`src/rtl/tl_buf_pkg.sv`:
```
`default_nettype none
// +------------------------------------------------------------------+
// | tl_buf_pkg: TileLink-UL A/D beat structs and sizing helper        |
// | rev 1.0                                                           |
// +------------------------------------------------------------------+
package tl_buf_pkg;

    localparam int TL_ADDR_W  = 32;
    localparam int TL_DATA_W  = 32;
    localparam int TL_MASK_W  = TL_DATA_W / 8;
    localparam int TL_SIZE_W  = 3;
    localparam int TL_SRC_W   = 2;
    localparam int TL_SINK_W  = 1;
    localparam int TL_OP_W    = 3;
    localparam int TL_PARAM_W = 3;

    typedef struct packed {
        logic [TL_OP_W-1:0]    opcode;
        logic [TL_PARAM_W-1:0] param;
        logic [TL_SIZE_W-1:0]  size;
        logic [TL_SRC_W-1:0]   source;
        logic [TL_ADDR_W-1:0]  address;
        logic [TL_MASK_W-1:0]  mask;
        logic [TL_DATA_W-1:0]  data;
    } tl_a_t;

    typedef struct packed {
        logic [TL_OP_W-1:0]    opcode;
        logic [TL_PARAM_W-1:0] param;
        logic [TL_SIZE_W-1:0]  size;
        logic [TL_SRC_W-1:0]   source;
        logic [TL_SINK_W-1:0]  sink;
        logic [TL_DATA_W-1:0]  data;
        logic                  error;
    } tl_d_t;

    // Occupancy needs one bit more than the index so "full" is representable.
    function automatic int occ_width(input int depth);
        return $clog2(depth) + 1;
    endfunction

endpackage
`default_nettype wire

```
`src/rtl/tl_sync_fifo.sv`:
```
`default_nettype none
// +------------------------------------------------------------------+
// | tl_sync_fifo: first-word-fall-through FIFO, wrap-bit pointers     |
// | rev 1.0                                                           |
// +------------------------------------------------------------------+
module tl_sync_fifo
    import tl_buf_pkg::*;
#(
    parameter  int WIDTH = 8,
    parameter  int DEPTH = 4,
    localparam int PTR_W = occ_width(DEPTH)
) (
    input  logic             clk,
    input  logic             reset_n,
    input  logic             push,
    input  logic [WIDTH-1:0] push_data,
    input  logic             pop,
    output logic [WIDTH-1:0] pop_data,
    output logic             full,
    output logic             empty,
    output logic [PTR_W-1:0] count
);

    logic [WIDTH-1:0] mem [DEPTH];
    logic [PTR_W-1:0] wr_ptr;
    logic [PTR_W-1:0] rd_ptr;
    logic             push_en;
    logic             pop_en;

    assign empty    = (wr_ptr == rd_ptr);
    assign full     = (wr_ptr[PTR_W-1] != rd_ptr[PTR_W-1]) &&
                      (wr_ptr[PTR_W-2:0] == rd_ptr[PTR_W-2:0]);
    assign count    = wr_ptr - rd_ptr;
    assign push_en  = push && !full;
    assign pop_en   = pop && !empty;
    assign pop_data = mem[rd_ptr[PTR_W-2:0]];

    always_ff @(posedge clk or negedge reset_n) begin
        if (!reset_n) begin
            wr_ptr <= '0;
            rd_ptr <= '0;
        end else begin
            if (push_en) wr_ptr <= wr_ptr + 1'b1;
            if (pop_en)  rd_ptr <= rd_ptr + 1'b1;
        end
    end

    // Storage is not reset: emptiness is defined by the pointers alone.
    always_ff @(posedge clk) begin
        if (push_en) mem[wr_ptr[PTR_W-2:0]] <= push_data;
    end

endmodule
`default_nettype wire

```
`src/rtl/tilelink_channel_buffer.sv`:
```
`default_nettype none
// +------------------------------------------------------------------+
// | tilelink_channel_buffer: A/D FIFOs with outstanding-request cap;  |
// | optional perf counters under `TL_BUF_PERF_EN. rev 1.0             |
// +------------------------------------------------------------------+
module tilelink_channel_buffer
    import tl_buf_pkg::*;
#(
    parameter int ADDR_WIDTH      = TL_ADDR_W,
    parameter int DATA_WIDTH      = TL_DATA_W,
    parameter int MASK_WIDTH      = DATA_WIDTH / 8,
    parameter int SIZE_WIDTH      = TL_SIZE_W,
    parameter int SRC_WIDTH       = TL_SRC_W,
    parameter int SINK_WIDTH      = TL_SINK_W,
    parameter int OPCODE_WIDTH    = TL_OP_W,
    parameter int PARAM_WIDTH     = TL_PARAM_W,
    parameter int A_DEPTH         = 4,
    parameter int D_DEPTH         = 4,
    parameter int MAX_OUTSTANDING = 4
) (
    input  logic                    clk,
    input  logic                    reset_n,
    input  logic                    a_valid_in,
    output logic                    a_ready_in,
    input  logic [OPCODE_WIDTH-1:0] a_opcode_in,
    input  logic [PARAM_WIDTH-1:0]  a_param_in,
    input  logic [SIZE_WIDTH-1:0]   a_size_in,
    input  logic [SRC_WIDTH-1:0]    a_source_in,
    input  logic [ADDR_WIDTH-1:0]   a_address_in,
    input  logic [MASK_WIDTH-1:0]   a_mask_in,
    input  logic [DATA_WIDTH-1:0]   a_data_in,
    output logic                    a_valid_out,
    input  logic                    a_ready_out,
    output logic [OPCODE_WIDTH-1:0] a_opcode_out,
    output logic [PARAM_WIDTH-1:0]  a_param_out,
    output logic [SIZE_WIDTH-1:0]   a_size_out,
    output logic [SRC_WIDTH-1:0]    a_source_out,
    output logic [ADDR_WIDTH-1:0]   a_address_out,
    output logic [MASK_WIDTH-1:0]   a_mask_out,
    output logic [DATA_WIDTH-1:0]   a_data_out,
    input  logic                    d_valid_in,
    output logic                    d_ready_in,
    input  logic [OPCODE_WIDTH-1:0] d_opcode_in,
    input  logic [PARAM_WIDTH-1:0]  d_param_in,
    input  logic [SIZE_WIDTH-1:0]   d_size_in,
    input  logic [SRC_WIDTH-1:0]    d_source_in,
    input  logic [SINK_WIDTH-1:0]   d_sink_in,
    input  logic [DATA_WIDTH-1:0]   d_data_in,
    input  logic                    d_error_in,
    output logic                    d_valid_out,
    input  logic                    d_ready_out,
    output logic [OPCODE_WIDTH-1:0] d_opcode_out,
    output logic [PARAM_WIDTH-1:0]  d_param_out,
    output logic [SIZE_WIDTH-1:0]   d_size_out,
    output logic [SRC_WIDTH-1:0]    d_source_out,
    output logic [SINK_WIDTH-1:0]   d_sink_out,
    output logic [DATA_WIDTH-1:0]   d_data_out,
    output logic                    d_error_out,
    output logic [7:0]              outstanding,
    output logic                    idle,
    output logic                    err_unexpected_d,
    input  logic                    err_clr,
    input  logic                    perf_clr,
    output logic [7:0]              a_hwm,
    output logic [7:0]              d_hwm,
    output logic [15:0]             a_stall_cnt
);

    localparam int         A_CNT_W = occ_width(A_DEPTH);
    localparam int         D_CNT_W = occ_width(D_DEPTH);
    localparam logic [7:0] MAX_OUT = 8'(MAX_OUTSTANDING);

    tl_a_t               a_in_pkt, a_out_pkt;
    tl_d_t               d_in_pkt, d_out_pkt;
    logic                a_full, a_empty, a_push, a_pop, a_fire;
    logic                d_full, d_empty, d_push, d_pop, d_fire;
    logic [A_CNT_W-1:0]  a_count, a_cnt_next;
    logic [D_CNT_W-1:0]  d_count, d_cnt_next;
    logic [7:0]          outstanding_next;

    assign a_in_pkt = '{opcode: a_opcode_in, param: a_param_in, size: a_size_in,
                        source: a_source_in, address: a_address_in,
                        mask: a_mask_in, data: a_data_in};
    assign d_in_pkt = '{opcode: d_opcode_in, param: d_param_in, size: d_size_in,
                        source: d_source_in, sink: d_sink_in,
                        data: d_data_in, error: d_error_in};

    assign a_ready_in  = !a_full;
    assign d_ready_in  = !d_full;
    assign a_push      = a_valid_in && a_ready_in;
    assign d_push      = d_valid_in && d_ready_in;
    assign a_valid_out = !a_empty && (outstanding < MAX_OUT);
    assign d_valid_out = !d_empty;
    assign a_fire      = a_valid_out && a_ready_out;
    assign d_fire      = d_valid_out && d_ready_out;
    assign a_pop       = a_fire;
    assign d_pop       = d_fire;

    tl_sync_fifo #(.WIDTH($bits(tl_a_t)), .DEPTH(A_DEPTH)) u_a_fifo (
        .clk(clk), .reset_n(reset_n),
        .push(a_push), .push_data(a_in_pkt),
        .pop(a_pop), .pop_data(a_out_pkt),
        .full(a_full), .empty(a_empty), .count(a_count)
    );

    tl_sync_fifo #(.WIDTH($bits(tl_d_t)), .DEPTH(D_DEPTH)) u_d_fifo (
        .clk(clk), .reset_n(reset_n),
        .push(d_push), .push_data(d_in_pkt),
        .pop(d_pop), .pop_data(d_out_pkt),
        .full(d_full), .empty(d_empty), .count(d_count)
    );

    assign a_opcode_out  = a_out_pkt.opcode;
    assign a_param_out   = a_out_pkt.param;
    assign a_size_out    = a_out_pkt.size;
    assign a_source_out  = a_out_pkt.source;
    assign a_address_out = a_out_pkt.address;
    assign a_mask_out    = a_out_pkt.mask;
    assign a_data_out    = a_out_pkt.data;
    assign d_opcode_out  = d_out_pkt.opcode;
    assign d_param_out   = d_out_pkt.param;
    assign d_size_out    = d_out_pkt.size;
    assign d_source_out  = d_out_pkt.source;
    assign d_sink_out    = d_out_pkt.sink;
    assign d_data_out    = d_out_pkt.data;
    assign d_error_out   = d_out_pkt.error;

    // Post-edge occupancies let idle and the high-water marks track the same state.
    assign a_cnt_next = a_count + A_CNT_W'(a_push) - A_CNT_W'(a_pop);
    assign d_cnt_next = d_count + D_CNT_W'(d_push) - D_CNT_W'(d_pop);

    always_comb begin
        outstanding_next = outstanding;
        if (a_fire && !d_fire)
            outstanding_next = outstanding + 8'd1;
        else if (!a_fire && d_fire && outstanding != 8'd0)
            outstanding_next = outstanding - 8'd1;
    end

    always_ff @(posedge clk or negedge reset_n) begin
        if (!reset_n) begin
            outstanding      <= 8'd0;
            idle             <= 1'b1;
            err_unexpected_d <= 1'b0;
        end else begin
            outstanding <= outstanding_next;
            idle        <= (a_cnt_next == '0) && (d_cnt_next == '0) &&
                           (outstanding_next == 8'd0);
            if (d_fire && outstanding == 8'd0)
                err_unexpected_d <= 1'b1;
            else if (err_clr)
                err_unexpected_d <= 1'b0;
        end
    end

`ifdef TL_BUF_PERF_EN
    always_ff @(posedge clk or negedge reset_n) begin
        if (!reset_n) begin
            a_hwm       <= 8'd0;
            d_hwm       <= 8'd0;
            a_stall_cnt <= 16'd0;
        end else if (perf_clr) begin
            a_hwm       <= 8'd0;
            d_hwm       <= 8'd0;
            a_stall_cnt <= 16'd0;
        end else begin
            if (8'(a_cnt_next) > a_hwm) a_hwm <= 8'(a_cnt_next);
            if (8'(d_cnt_next) > d_hwm) d_hwm <= 8'(d_cnt_next);
            if (a_valid_in && !a_ready_in && a_stall_cnt != 16'hFFFF)
                a_stall_cnt <= a_stall_cnt + 16'd1;
        end
    end
`else
    logic perf_clr_unused;
    assign perf_clr_unused = perf_clr;
    assign a_hwm           = 8'd0;
    assign d_hwm           = 8'd0;
    assign a_stall_cnt     = 16'd0;
`endif

endmodule
`default_nettype wire

```
`config.mk`:
```
export PLATFORM = ihp-sg13g2
export DESIGN_NAME = tilelink_channel_buffer
export DESIGN_NICKNAME = d
export VERILOG_FILES = /design/src/rtl/tl_buf_pkg.sv /design/src/rtl/tl_sync_fifo.sv /design/src/rtl/tilelink_channel_buffer.sv
export SDC_FILE = /design/constraint.sdc
export NUM_CORES = 1
export LEC_CHECK = 0
export BUFFER_PORTS_ARGS = -buffer_cell sg13g2_buf_2
export CELL_PAD_IN_SITES_DETAIL_PLACEMENT = 1
export CELL_PAD_IN_SITES_GLOBAL_PLACEMENT = 1
export CORE_MARGIN = 24
export CORE_UTILIZATION = 54
export CTS_BUF_LIST = sg13g2_buf_4 sg13g2_buf_8 sg13g2_buf_16
export DETAILED_ROUTE_END_ITERATION = 6
export GPL_ROUTABILITY_DRIVEN = 0
export PLACE_DENSITY_LB_ADDON = 0.1
export SETUP_SLACK_MARGIN = 0.4
export SYNTH_ARGS = -nofsm -noshare
export SYNTH_HDL_FRONTEND = slang
export SYNTH_SLANG_ARGS = --single-unit
```
`constraint.sdc`:
```
create_clock -name clk -period 2.92 [get_ports clk]
set_clock_uncertainty 0.2 [all_clocks]
set_input_delay 0.292 -clock clk [delete_from_list [all_inputs] [get_ports clk]]
set_output_delay 0.292 -clock clk [all_outputs]
set_load 0.01 [all_outputs]
```
==> results_dict.tcl, run 1 <==
set metrics [dict create \
    clk_pin_slew_ns 0.03 \
    drv_cap 0 \
    nFillCells 3857 \
    vias_per_cell 5.78 \
    fp-row-count 73 \
    synth_cell_type_count 37 \
    antenna_found_initial 0 \
    ant_nets 0 \
    setup_tns_ns 0 \
    die_area_um2 108000 \
    ys_warn_count 1 \
    grt_setup_unrepaired "yes" \
    max_freq_mhz 426 \
    crit_type "flip-flop to output pin" \
    drt_wl_total_mm 86.8 \
    antennaDiodeCount 0 \
    die_w_um 328 \
    dp_slack_ns 0.635 \
    vias 14300 \
    maxSlewHeadroom_pct 78.1 \
    grt_pass1_vias 16600 \
    clock_path_buffers 3 \
    cts_root_buffer "buf_16" \
    grt_pass1_wl_mm 132 \
    drc 0 \
    synth-seq-cells 518 \
    clock_sinks 518 \
    grt-ovfl-total 0 \
    period_minus_slack_ns 2.35 \
    hpwlAfterDp_mm 60.6 \
    p_per_area_nw_per_um2 604 \
    avgSynthCellArea_um2 29.0 \
    critPathCaptureType "output pin" \
    gr-usage-all-layers_pct 10.5 \
    drive_above_1_share_pct 16.5 \
    drv_fanout 1 \
    cp.arrival_ns 1.85 \
    synthFlopType "dfrbpq_1" \
    fin_ws_ns 0.573 \
    netlist_instances 1461 \
    critPathMaxFanout 8 \
    status "finished, violations left" \
    p_leak_nw 1660 \
    cts_tree "built" \
    grt_max_degree 17 \
    worstPathRequired_ns 2.43 \
    finalMaxSlewViolations 0 \
    core_area_um2 77200 \
    cts_setup_buffers 0 \
    synth_area_um2 42300 \
    start_util_pct 54.8 \
    fin_crit_sh_pct 80.4 \
    violations "fanout limit" \
    seqCellArea_um2 25400 \
    htree_levels 4 \
    drtIter0Drc 573 \
    ios 302 \
    wire_per_inst_um 35.0 \
    hold_class "input port to flip-flop" \
    ir_drop_v 0.0119 \
    critPathLaunchType "flip-flop" \
    fin_nets 2597 \
    clk_latency_ns 0.33 \
    worstMarginPinSlew_ns 0.549 \
    yosysSeqAreaShare_pct 60.0 \
    dr.pass1.iters 4 \
    synthToLayoutAreaGrowth_pct 29.3 \
    setup-violations-final 0 \
    num_tap_cells 0 \
    numCtsBuffers 82 \
    die_h_um 328 \
    io_buffers 268 \
    fin_util_pct 70.8 \
    hold_viol 0 \
    multi_input_area_um2 15400 \
]
final timing paths:
path	from	end	slack [ns]	cells past startpoint
worst max-delay path	u_a_fifo.rd_ptr[0]$_DFFE_PN0P_	a_source_out[1]	0.57	5
worst min-delay path	a_ready_out	u_a_fifo.rd_ptr[2]$_DFFE_PN0P_	0.1	4
worst max register to register	u_a_fifo.wr_ptr[1]$_DFFE_PN0P_	u_a_fifo.mem[3][43]$_DFFE_PP_	0.66	7
worst min register to register	u_a_fifo.wr_ptr[2]$_DFFE_PN0P_	u_a_fifo.wr_ptr[2]$_DFFE_PN0P_	0.11	1
max in group asynchronous	reset_n	outstanding[1]$_DFF_PN0_	1.78	3
min in group asynchronous	reset_n	u_d_fifo.wr_ptr[1]$_DFFE_PN0P_	0.41	2
metal layers:
metal | global-route usage [%] | up-vias | part of all wire (%) | wire length, µm
Metal1 | - | 7416 | - | -
Metal2 | 28.2 | 6809 | 59 | 51500
Metal3 | 15.1 | 107 | 40 | 34500
Metal4 | 0.194 | 0 | 0.94 | 818
Metal5 | 0 | - | 0 | 0
repair_timing:
action                                  CTS  global route
endpoints found under the hold margin   497             4
resized for setup                         6             6
endpoints found under the setup margin   27            28
hold buffers                            125             1
where the power goes:
part	internal, W	switching (W)
Clock	0.00482	0.00224
Combinational	0.00594	0.00418
Sequential	0.0145	0.00135
cells in the mapped netlist (all sizes together) (10+ instances only):
cell	count	area, µm²
xnor2	14	203
inv	10	54.4
nand2	20	149
nor2	21	160
o21ai	14	127
buf	144	1460
a21oi	10	90.7
mux4	124	4720
nor3	13	132
dfrbpq	518	25400
nand3	19	172
nand2b	10	90.7
mux2	499	9060
registers in the layout, summed over array words and instances, names as in the netlist:
signal / flops
u_d_fifo.wr_ptr: 3
err_unexpected_d: 1
u_a_fifo.wr_ptr: 3
u_d_fifo.rd_ptr: 3
outstanding: 8
u_a_fifo.rd_ptr: 3
u_d_fifo.mem: 180
idle: 1
u_a_fifo.mem: 316
per-stage QoR:
step | power, W | cell area [µm²] | hold WS (ns) | cells
2_1_floorplan | 0.0225 | 46100 | 0.0856 | 1987
3_3_place_gp | 0.0255 | 48200 | 0.0989 | 2255
3_5_place_dp | 0.0258 | 48200 | 0.101 | 2255
4_1_cts | 0.0332 | 54700 | 0.00681 | 2478
5_1_grt | 0.0345 | 54700 | 0.0632 | 2479
6_report | 0.0331 | 54700 | 0.0985 | 2479
layout make-up:
type / instances / share of cell area (%)
Clock inverter: 1 / 0.0133
Inverter: 10 / 0.0995
Tie cell: 528 / 7.00
Multi-Input combinational cell: 787 / 28.2
Timing Repair Buffer: 538 / 10.3
Clock buffer: 97 / 8.04
Sequential cell: 518 / 46.4
placed cells by master (no fill, tap or decap), types with 14 or more instances in the layout:
cell type,netlist,routed
dfrbpq_1,518,518
o21ai_1,14,14
dlygate4sd3_1,0,126
mux2_1,498,498
nand2_1,19,19
tiehi,1,496
xnor2_1,14,14
buf_16,1,97
buf_1,75,107
nand3_1,19,19
tielo,1,32
mux4_1,124,124
nor2_1,19,19
buf_2,40,300
critical path, cell delays in order, from the launching register on:
cell and delay (ns):
dfrbpq_1 0.25, buf_1 0.20, buf_1 0.29, buf_1 0.30, mux4_1 0.36, buf_2 0.12
kinds of logic after synthesis:
logic type / synth area share [%]
flops: 60.0
xor+xnor: 0.720
other cells: 0.0343
simple gates: 2.37
compound gates: 0.763
mux: 32.6
buf+inv: 3.58
No activity file was read; power rests on OpenSTA's default activity.
==> inputs of run 2 (changes only) <==
--- a/config.mk
+++ b/config.mk
@@ -9,7 +9,7 @@
 export CELL_PAD_IN_SITES_DETAIL_PLACEMENT = 1
 export CELL_PAD_IN_SITES_GLOBAL_PLACEMENT = 1
 export CORE_MARGIN = 24
-export CORE_UTILIZATION = 54
+export CORE_UTILIZATION = 45
 export CTS_BUF_LIST = sg13g2_buf_4 sg13g2_buf_8 sg13g2_buf_16
 export DETAILED_ROUTE_END_ITERATION = 6
 export GPL_ROUTABILITY_DRIVEN = 0
==> constraint.sdc (replaced) <==
create_clock -name clk -period 2 [get_ports clk]
set_clock_uncertainty 0.2 [all_clocks]
set_input_delay 0.2 -clock clk [delete_from_list [all_inputs] [get_ports clk]]
set_output_delay 0.2 -clock clk [all_outputs]
set_load 0.01 [all_outputs]
==> run 2 against run 1 <==
Against the previous run:
- the run still ends with fanout limit unresolved
- clock power rose by 46%
- first-iteration DRC count fell by 19%
- non-clock buffer count rose by 101
- global-route usage fell by 1.9 points
- total power rose by 55%
- cell count rose by 4.1%
- sequential share of layout area fell by 3.2 points
- critical path depth rose by 5
- register-to-register slack got worse by 0.31 ns
- wire length fell by 1.1%
- critical path type is now flip-flop to flip-flop
- critical endpoint is now idle$_DFF_PN1_
- highest routed layer unchanged
==> results_dict.tcl, run 2 (same netlist as run 1, synthesis figures left out) <==
set metrics [dict create \
    wl_metal3_mm 39.1 \
    status "finished, violations left" \
    final_cell_mix "dfrbpq_1 (509), mux2_1 (498), tiehi (496)" \
    cts_root_buffer "buf_16" \
    drive_above_1_share_pct 22.0 \
    drtIter0Drc 466 \
    finalMaxSlewViolations 0 \
    vias_per_cell 5.54 \
    clock_path_buffers 3 \
    grt_pass1_vias 16500 \
    hold_class "flip-flop to flip-flop" \
    htree_levels 4 \
    maxSlewHeadroom_pct 89.8 \
    grt-ovfl-total 0 \
    die_h_um 355 \
    fin_crit_sh_pct 82.4 \
    cp.arrival_ns 1.66 \
    max_stage_delay_ns 0.22 \
    critPathCaptureType "flip-flop" \
    max_freq_mhz 607 \
    worstMarginPinSlew_ns 0.255 \
    grt_pass1_wl_mm 127 \
    p_leak_nw 2460 \
    r2r_slack_ns 0.35 \
    grt_max_degree 17 \
    ios 302 \
    cts_tree "built" \
    cp_slowest_cell "or4_1" \
    worstPathRequired_ns 2.01 \
    multi_input_area_um2 15500 \
    drt_wl_total_mm 85.8 \
    drv_cap 0 \
    seqCellArea_um2 25400 \
    io_buffers 268 \
    clk_pin_slew_ns 0.03 \
    stdcell_area_um2 58800 \
    critPathLaunchType "flip-flop" \
    dp_slack_ns 0.0201 \
    p_per_area_nw_per_um2 869 \
    gr-usage-all-layers_pct 8.67 \
    ant_nets 0 \
    dpl-instance-area_um2 48400 \
    hold_viol 0 \
    die_area_um2 126000 \
    grt_use_metal2_pct 20.6 \
    fin_util_pct 63.5 \
    clk_latency_ns 0.33 \
    vias 14300 \
    fp-row-count 80 \
    synthToLayoutAreaGrowth_pct 38.9 \
    metal2Wirelength_mm 46.1 \
    min_path_cells 2 \
    largest_reg_flops 316 \
    period_minus_slack_ns 1.65 \
    nFillCells 4865 \
    cp_common_cell "buf_1" \
    drv_fanout 1 \
    metal4_usage_pct 0 \
    mostFrequentLayoutCell "dfrbpq_1" \
    start_util_pct 45.7 \
    antenna_found_initial 0 \
    antennaDiodeCount 0 \
    clock_sinks 518 \
    critPathMaxFanout 6 \
    busiest_layer "Metal2" \
    setup_tns_ns 0 \
    violations "fanout limit" \
    fin_nets 2698 \
    core_area_um2 92600 \
    crit_type "flip-flop to flip-flop" \
    dr.pass1.iters 4 \
    hpwlAfterDp_mm 62.5 \
    fin_ws_ns 0.352 \
    worst_r2r_path_depth 10 \
    wl_metal4_um 549 \
    crit_chain "xor2_1 -> buf_1 -> nor3_2 -> nor2_2 -> buf_1 -> buf_4 -> and2_2 -> o21ai_1 -> nand3_1 -> or4_1" \
    num_tap_cells 0 \
    grt_setup_unrepaired "yes" \
    die_w_um 355 \
    setup-violations-final 0 \
    numCtsBuffers 82 \
    ir_drop_v 0.0130 \
    wire_per_inst_um 33.3 \
    drc 0 \
    grtUsagemetal3_pct 14.6 \
]
## run 2: cell types whose count changed in the layout (fill, tap and decap cells not counted), moves of 4 or more
| cell | previous run | this run |
|---|---|---|
| buf_4 | 5 | 33 |
| buf_16 | 97 | 151 |
| buf_1 | 107 | 71 |
| dfrbpq_1 | 518 | 509 |
| buf_2 | 300 | 291 |
| dfrbpq_2 | 0 | 9 |
| buf_8 | 0 | 60 |
| nand2_1 | 19 | 15 |
| dlygate4sd3_1 | 126 | 130 |
| nand2_2 | 1 | 5 |
## run 2: final cells by class
| class | count | area share, % |
|---|---|---|
| timing repair buffer | 639 | 16.4 |
| sequential | 518 | 43.2 |
| clock inverter | 1 | 0.0123 |
| multi-input combinational | 787 | 26.3 |
| tie | 528 | 6.52 |
| inverter | 10 | 0.0957 |
| clock buffer | 97 | 7.49 |
## run 2: report_power, final
part | internal [W] | switching [W]
sequential | 0.0212 | 0.00180
combinational | 0.0112 | 0.00652
clock | 0.00703 | 0.00327
total | 0.0395 | 0.0116
## run 2: layer usage
layer   up-vias  share of wire [%]
Metal1     7627                  -
Metal2     6573                 54
Metal3       82                 46
Metal4        0               0.64
Metal5        -                  0
## run 2: worst paths after layout
check,start,end
worst max-delay path,u_a_fifo.rd_ptr[1]$_DFFE_PN0P_,idle$_DFF_PN1_
worst min-delay path,err_unexpected_d$_DFFE_PN0P_,err_unexpected_d$_DFFE_PN0P_
worst max register to register,u_a_fifo.rd_ptr[1]$_DFFE_PN0P_,idle$_DFF_PN1_
worst min register to register,err_unexpected_d$_DFFE_PN0P_,err_unexpected_d$_DFFE_PN0P_
max in group asynchronous,reset_n,u_d_fifo.rd_ptr[2]$_DFFE_PN0P_
min in group asynchronous,reset_n,outstanding[1]$_DFF_PN0_
## run 2: worst max-delay path: cells and delay by family, from the launching register on
kind	cells	cell delay (ns)
compound gates	1	0.09
buf+inv	3	0.26
flops	1	0.21
simple gates	5	0.65
xor+xnor	1	0.11
## run 2: metrics by stage
step | total power (W) | hold slack [ns] | std cells
global placement | 0.0376 | 0.0822 | 2266
detailed placement | 0.0380 | 0.0906 | 2266
CTS | 0.0501 | 0.104 | 2541
finish | 0.0511 | 0.107 | 2580
floorplan | 0.0329 | 0.0856 | 1987
global route | 0.0534 | 0.115 | 2580
## run 2: what timing repair did
action / in CTS / in global routing
hold buffers: 130 / 0
endpoints found under the hold margin: 505 / 0
setup endpoints to repair: 594 / 534
setup buffers: 47 / 39
pin swaps: 18 / 16
resized for setup: 240 / 153
==> inputs of run 3 (changes only) <==
==> constraint.sdc (replaced) <==
create_clock -name clk -period 1.35 [get_ports clk]
set_clock_uncertainty 0.2 [all_clocks]
set_input_delay 0.135 -clock clk [delete_from_list [all_inputs] [get_ports clk]]
set_output_delay 0.135 -clock clk [all_outputs]
set_load 0.01 [all_outputs]
==> run 3 against run 2 <==
Against the previous run:
- the run ends with fanout limit, setup timing unresolved
- clock power up 49%
- clock-buffer cell count unchanged
- via count up 2.9%
- hold slack worse by 0.10 ns
- sequential share of layout area down 1.8 points
- final area up 4.3%
- die area unchanged
- sequential power up 49%
- worst setup slack worse by 0.68 ns
- non-clock buffer count up 75
- flip-flop and latch count unchanged
- critical path type unchanged
- largest power group unchanged
==> results_dict.tcl, run 3 (same netlist as run 1, synthesis figures left out) <==
set metrics [dict create \
    status "finished, violations left" \
    violations "fanout limit, setup timing" \
    fin_crit_sh_pct 124 \
    io_buffers 268 \
    vias_per_cell 5.54 \
    fin_ws_ns -0.324 \
    antennaDiodeCount 0 \
    cp_common_cell "buf_16" \
    drive_above_1_share_pct 23.5 \
    clk_pin_slew_ns 0.03 \
    p_leak_nw 2360 \
    antenna_found_initial 0 \
    largest_reg_flops 316 \
    fin_util_pct 66.2 \
    clk_latency_ns 0.34 \
    worstMarginPinSlew_ns 0.209 \
    grt-ovfl-total 0 \
    die_h_um 355 \
    r2r-start "u_a_fifo.rd_ptr[0]$_DFFE_PN0P_" \
    cts_tree "built" \
    grt_setup_unrepaired "yes" \
    ant_nets 0 \
    synthToLayoutAreaGrowth_pct 44.9 \
    hold_viol 0 \
    p_per_area_nw_per_um2 1290 \
    cp_top_family "buffers and inverters" \
    setup-violations-final 640 \
    finalMaxSlewViolations 0 \
    worstPathRequired_ns 1.36 \
    clock_path_buffers 3 \
    drt_wl_total_mm 89.8 \
    nFillCells 4736 \
    ir_drop_v 0.0141 \
    wire_per_inst_um 33.8 \
    cts_root_buffer "buf_16" \
    cts_hold_buf 126 \
    cp.arrival_ns 1.69 \
    critPathCaptureType "flip-flop" \
    gr-usage-all-layers_pct 9.10 \
    grt_max_degree 17 \
    num_tap_cells 0 \
    drc 0 \
    mostFrequentLayoutCell "dfrbpq_1" \
    finalPower_w 0.0789 \
    critPathMaxFanout 7 \
    ios 302 \
    clock_sinks 518 \
    max_freq_mhz 597 \
    drtIter0Drc 500 \
    critPathLaunchType "flip-flop" \
    max_stage_delay_ns 0.20 \
    drv_cap 0 \
    hold_class "input port to flip-flop" \
    fin_nets 2773 \
    crit_type "flip-flop to flip-flop" \
    hpwlAfterDp_mm 64.6 \
    htree_levels 4 \
    dr.pass1.iters 4 \
    min-delay-start "a_ready_out" \
    die_area_um2 126000 \
    period_minus_slack_ns 1.67 \
    cp-startpoint "u_a_fifo.rd_ptr[0]$_DFFE_PN0P_" \
    final_cell_mix "dfrbpq_1 (507), mux2_1 (498), tiehi (496)" \
    crit_chain "xor2_1 -> or3_1 -> and2_2 -> buf_2 -> nand3_1 -> buf_4 -> buf_16 -> buf_16 -> buf_16 -> mux2_1" \
    drv_fanout 1 \
    vias 14700 \
    cp_slowest_cell "dfrbpq_2" \
    crit_buf_inv 5 \
    die_w_um 355 \
    maxSlewHeadroom_pct 91.6 \
    grt_pass1_wl_mm 132 \
    core_area_um2 92600 \
    grt_pass1_vias 17000 \
    numCtsBuffers 82 \
    start_util_pct 45.7 \
    fp-row-count 80 \
]
[run 3: changes by cell type in the layout (fill, tap and decap cells not counted), moves of 4 or more]
cell / previous run / this run
dlygate4sd3_1: 130 / 126
buf_8: 60 / 74
buf_2: 291 / 295
buf_16: 151 / 200
buf_4: 33 / 14
buf_1: 71 / 102
[run 3: worst min-delay path, delay by kind of cell]
family	cells	cell delay (ns)
buffers and inverters	3	0.20
XOR/XNOR	1	0.06
AND/OR/NAND/NOR	2	0.10
[run 3: worst paths after layout]
path | cells after the start | slack (ns) | end
setup / recovery | 10 | -0.32 | u_a_fifo.mem[3][55]$_DFFE_PP_
hold / removal | 6 | 0.005 | u_a_fifo.rd_ptr[2]$_DFFE_PN0P_
min in group asynchronous | 2 | 0.27 | u_d_fifo.rd_ptr[0]$_DFFE_PN0P_
hold reg to reg | 1 | 0.11 | u_a_fifo.mem[2][78]$_DFFE_PP_
max in group asynchronous | 3 | 0.42 | u_a_fifo.rd_ptr[1]$_DFFE_PN0P_
setup reg to reg | 10 | -0.32 | u_a_fifo.mem[3][55]$_DFFE_PP_
[run 3: repair_timing]
item                                   4_1_cts  5_1_grt
setup endpoints to repair                  656      656
gates resized for setup                    259       65
pin swaps                                   18        7
endpoints found under the hold margin      504        2
setup buffers                               58       24
[run 3: cell type report]
type | count | area, µm² | area share (%)
Clock buffer | 97 | 4400 | 7.18
Timing Repair Buffer | 714 | 12100 | 19.7
Clock inverter | 1 | 7.26 | 0.0118
Inverter | 10 | 59.9 | 0.0977
Tie cell | 528 | 3830 | 6.25
Multi-Input combinational cell | 787 | 15500 | 25.3
Sequential cell | 518 | 25400 | 41.4
[run 3: through the flow]
stage	instance area, µm²	std cells	hold WS [ns]	setup slack [ns]	TNS (ns)
floorplan	48400	1987	0.0320	-0.277	-61.84
global placement	50500	2349	0.108	-0.255	-80.48
detailed placement	50500	2349	0.109	-0.276	-100.88
CTS	60300	2631	-0.0503	-0.256	-99.70
global route	61300	2655	-0.0186	-0.394	-178.38
finish	61300	2655	0.00472	-0.324	-128.73
[run 3: power by group]
group,total [W],internal (W),switching (W)
combinational,0.0294,0.0190,0.0104
sequential,0.0342,0.0315,0.00274
clock,0.0153,0.0104,0.00486
total,0.0789,0.0609,0.0180
[run 3: per-layer routing]
metal	GRT usage [%]	up-vias	routed length [µm]
Metal2	21.2	6850	48200
Metal4	0.0733	0	481
Metal5	0	-	0
Metal3	15.6	60	41100
Metal1	-	7791	-
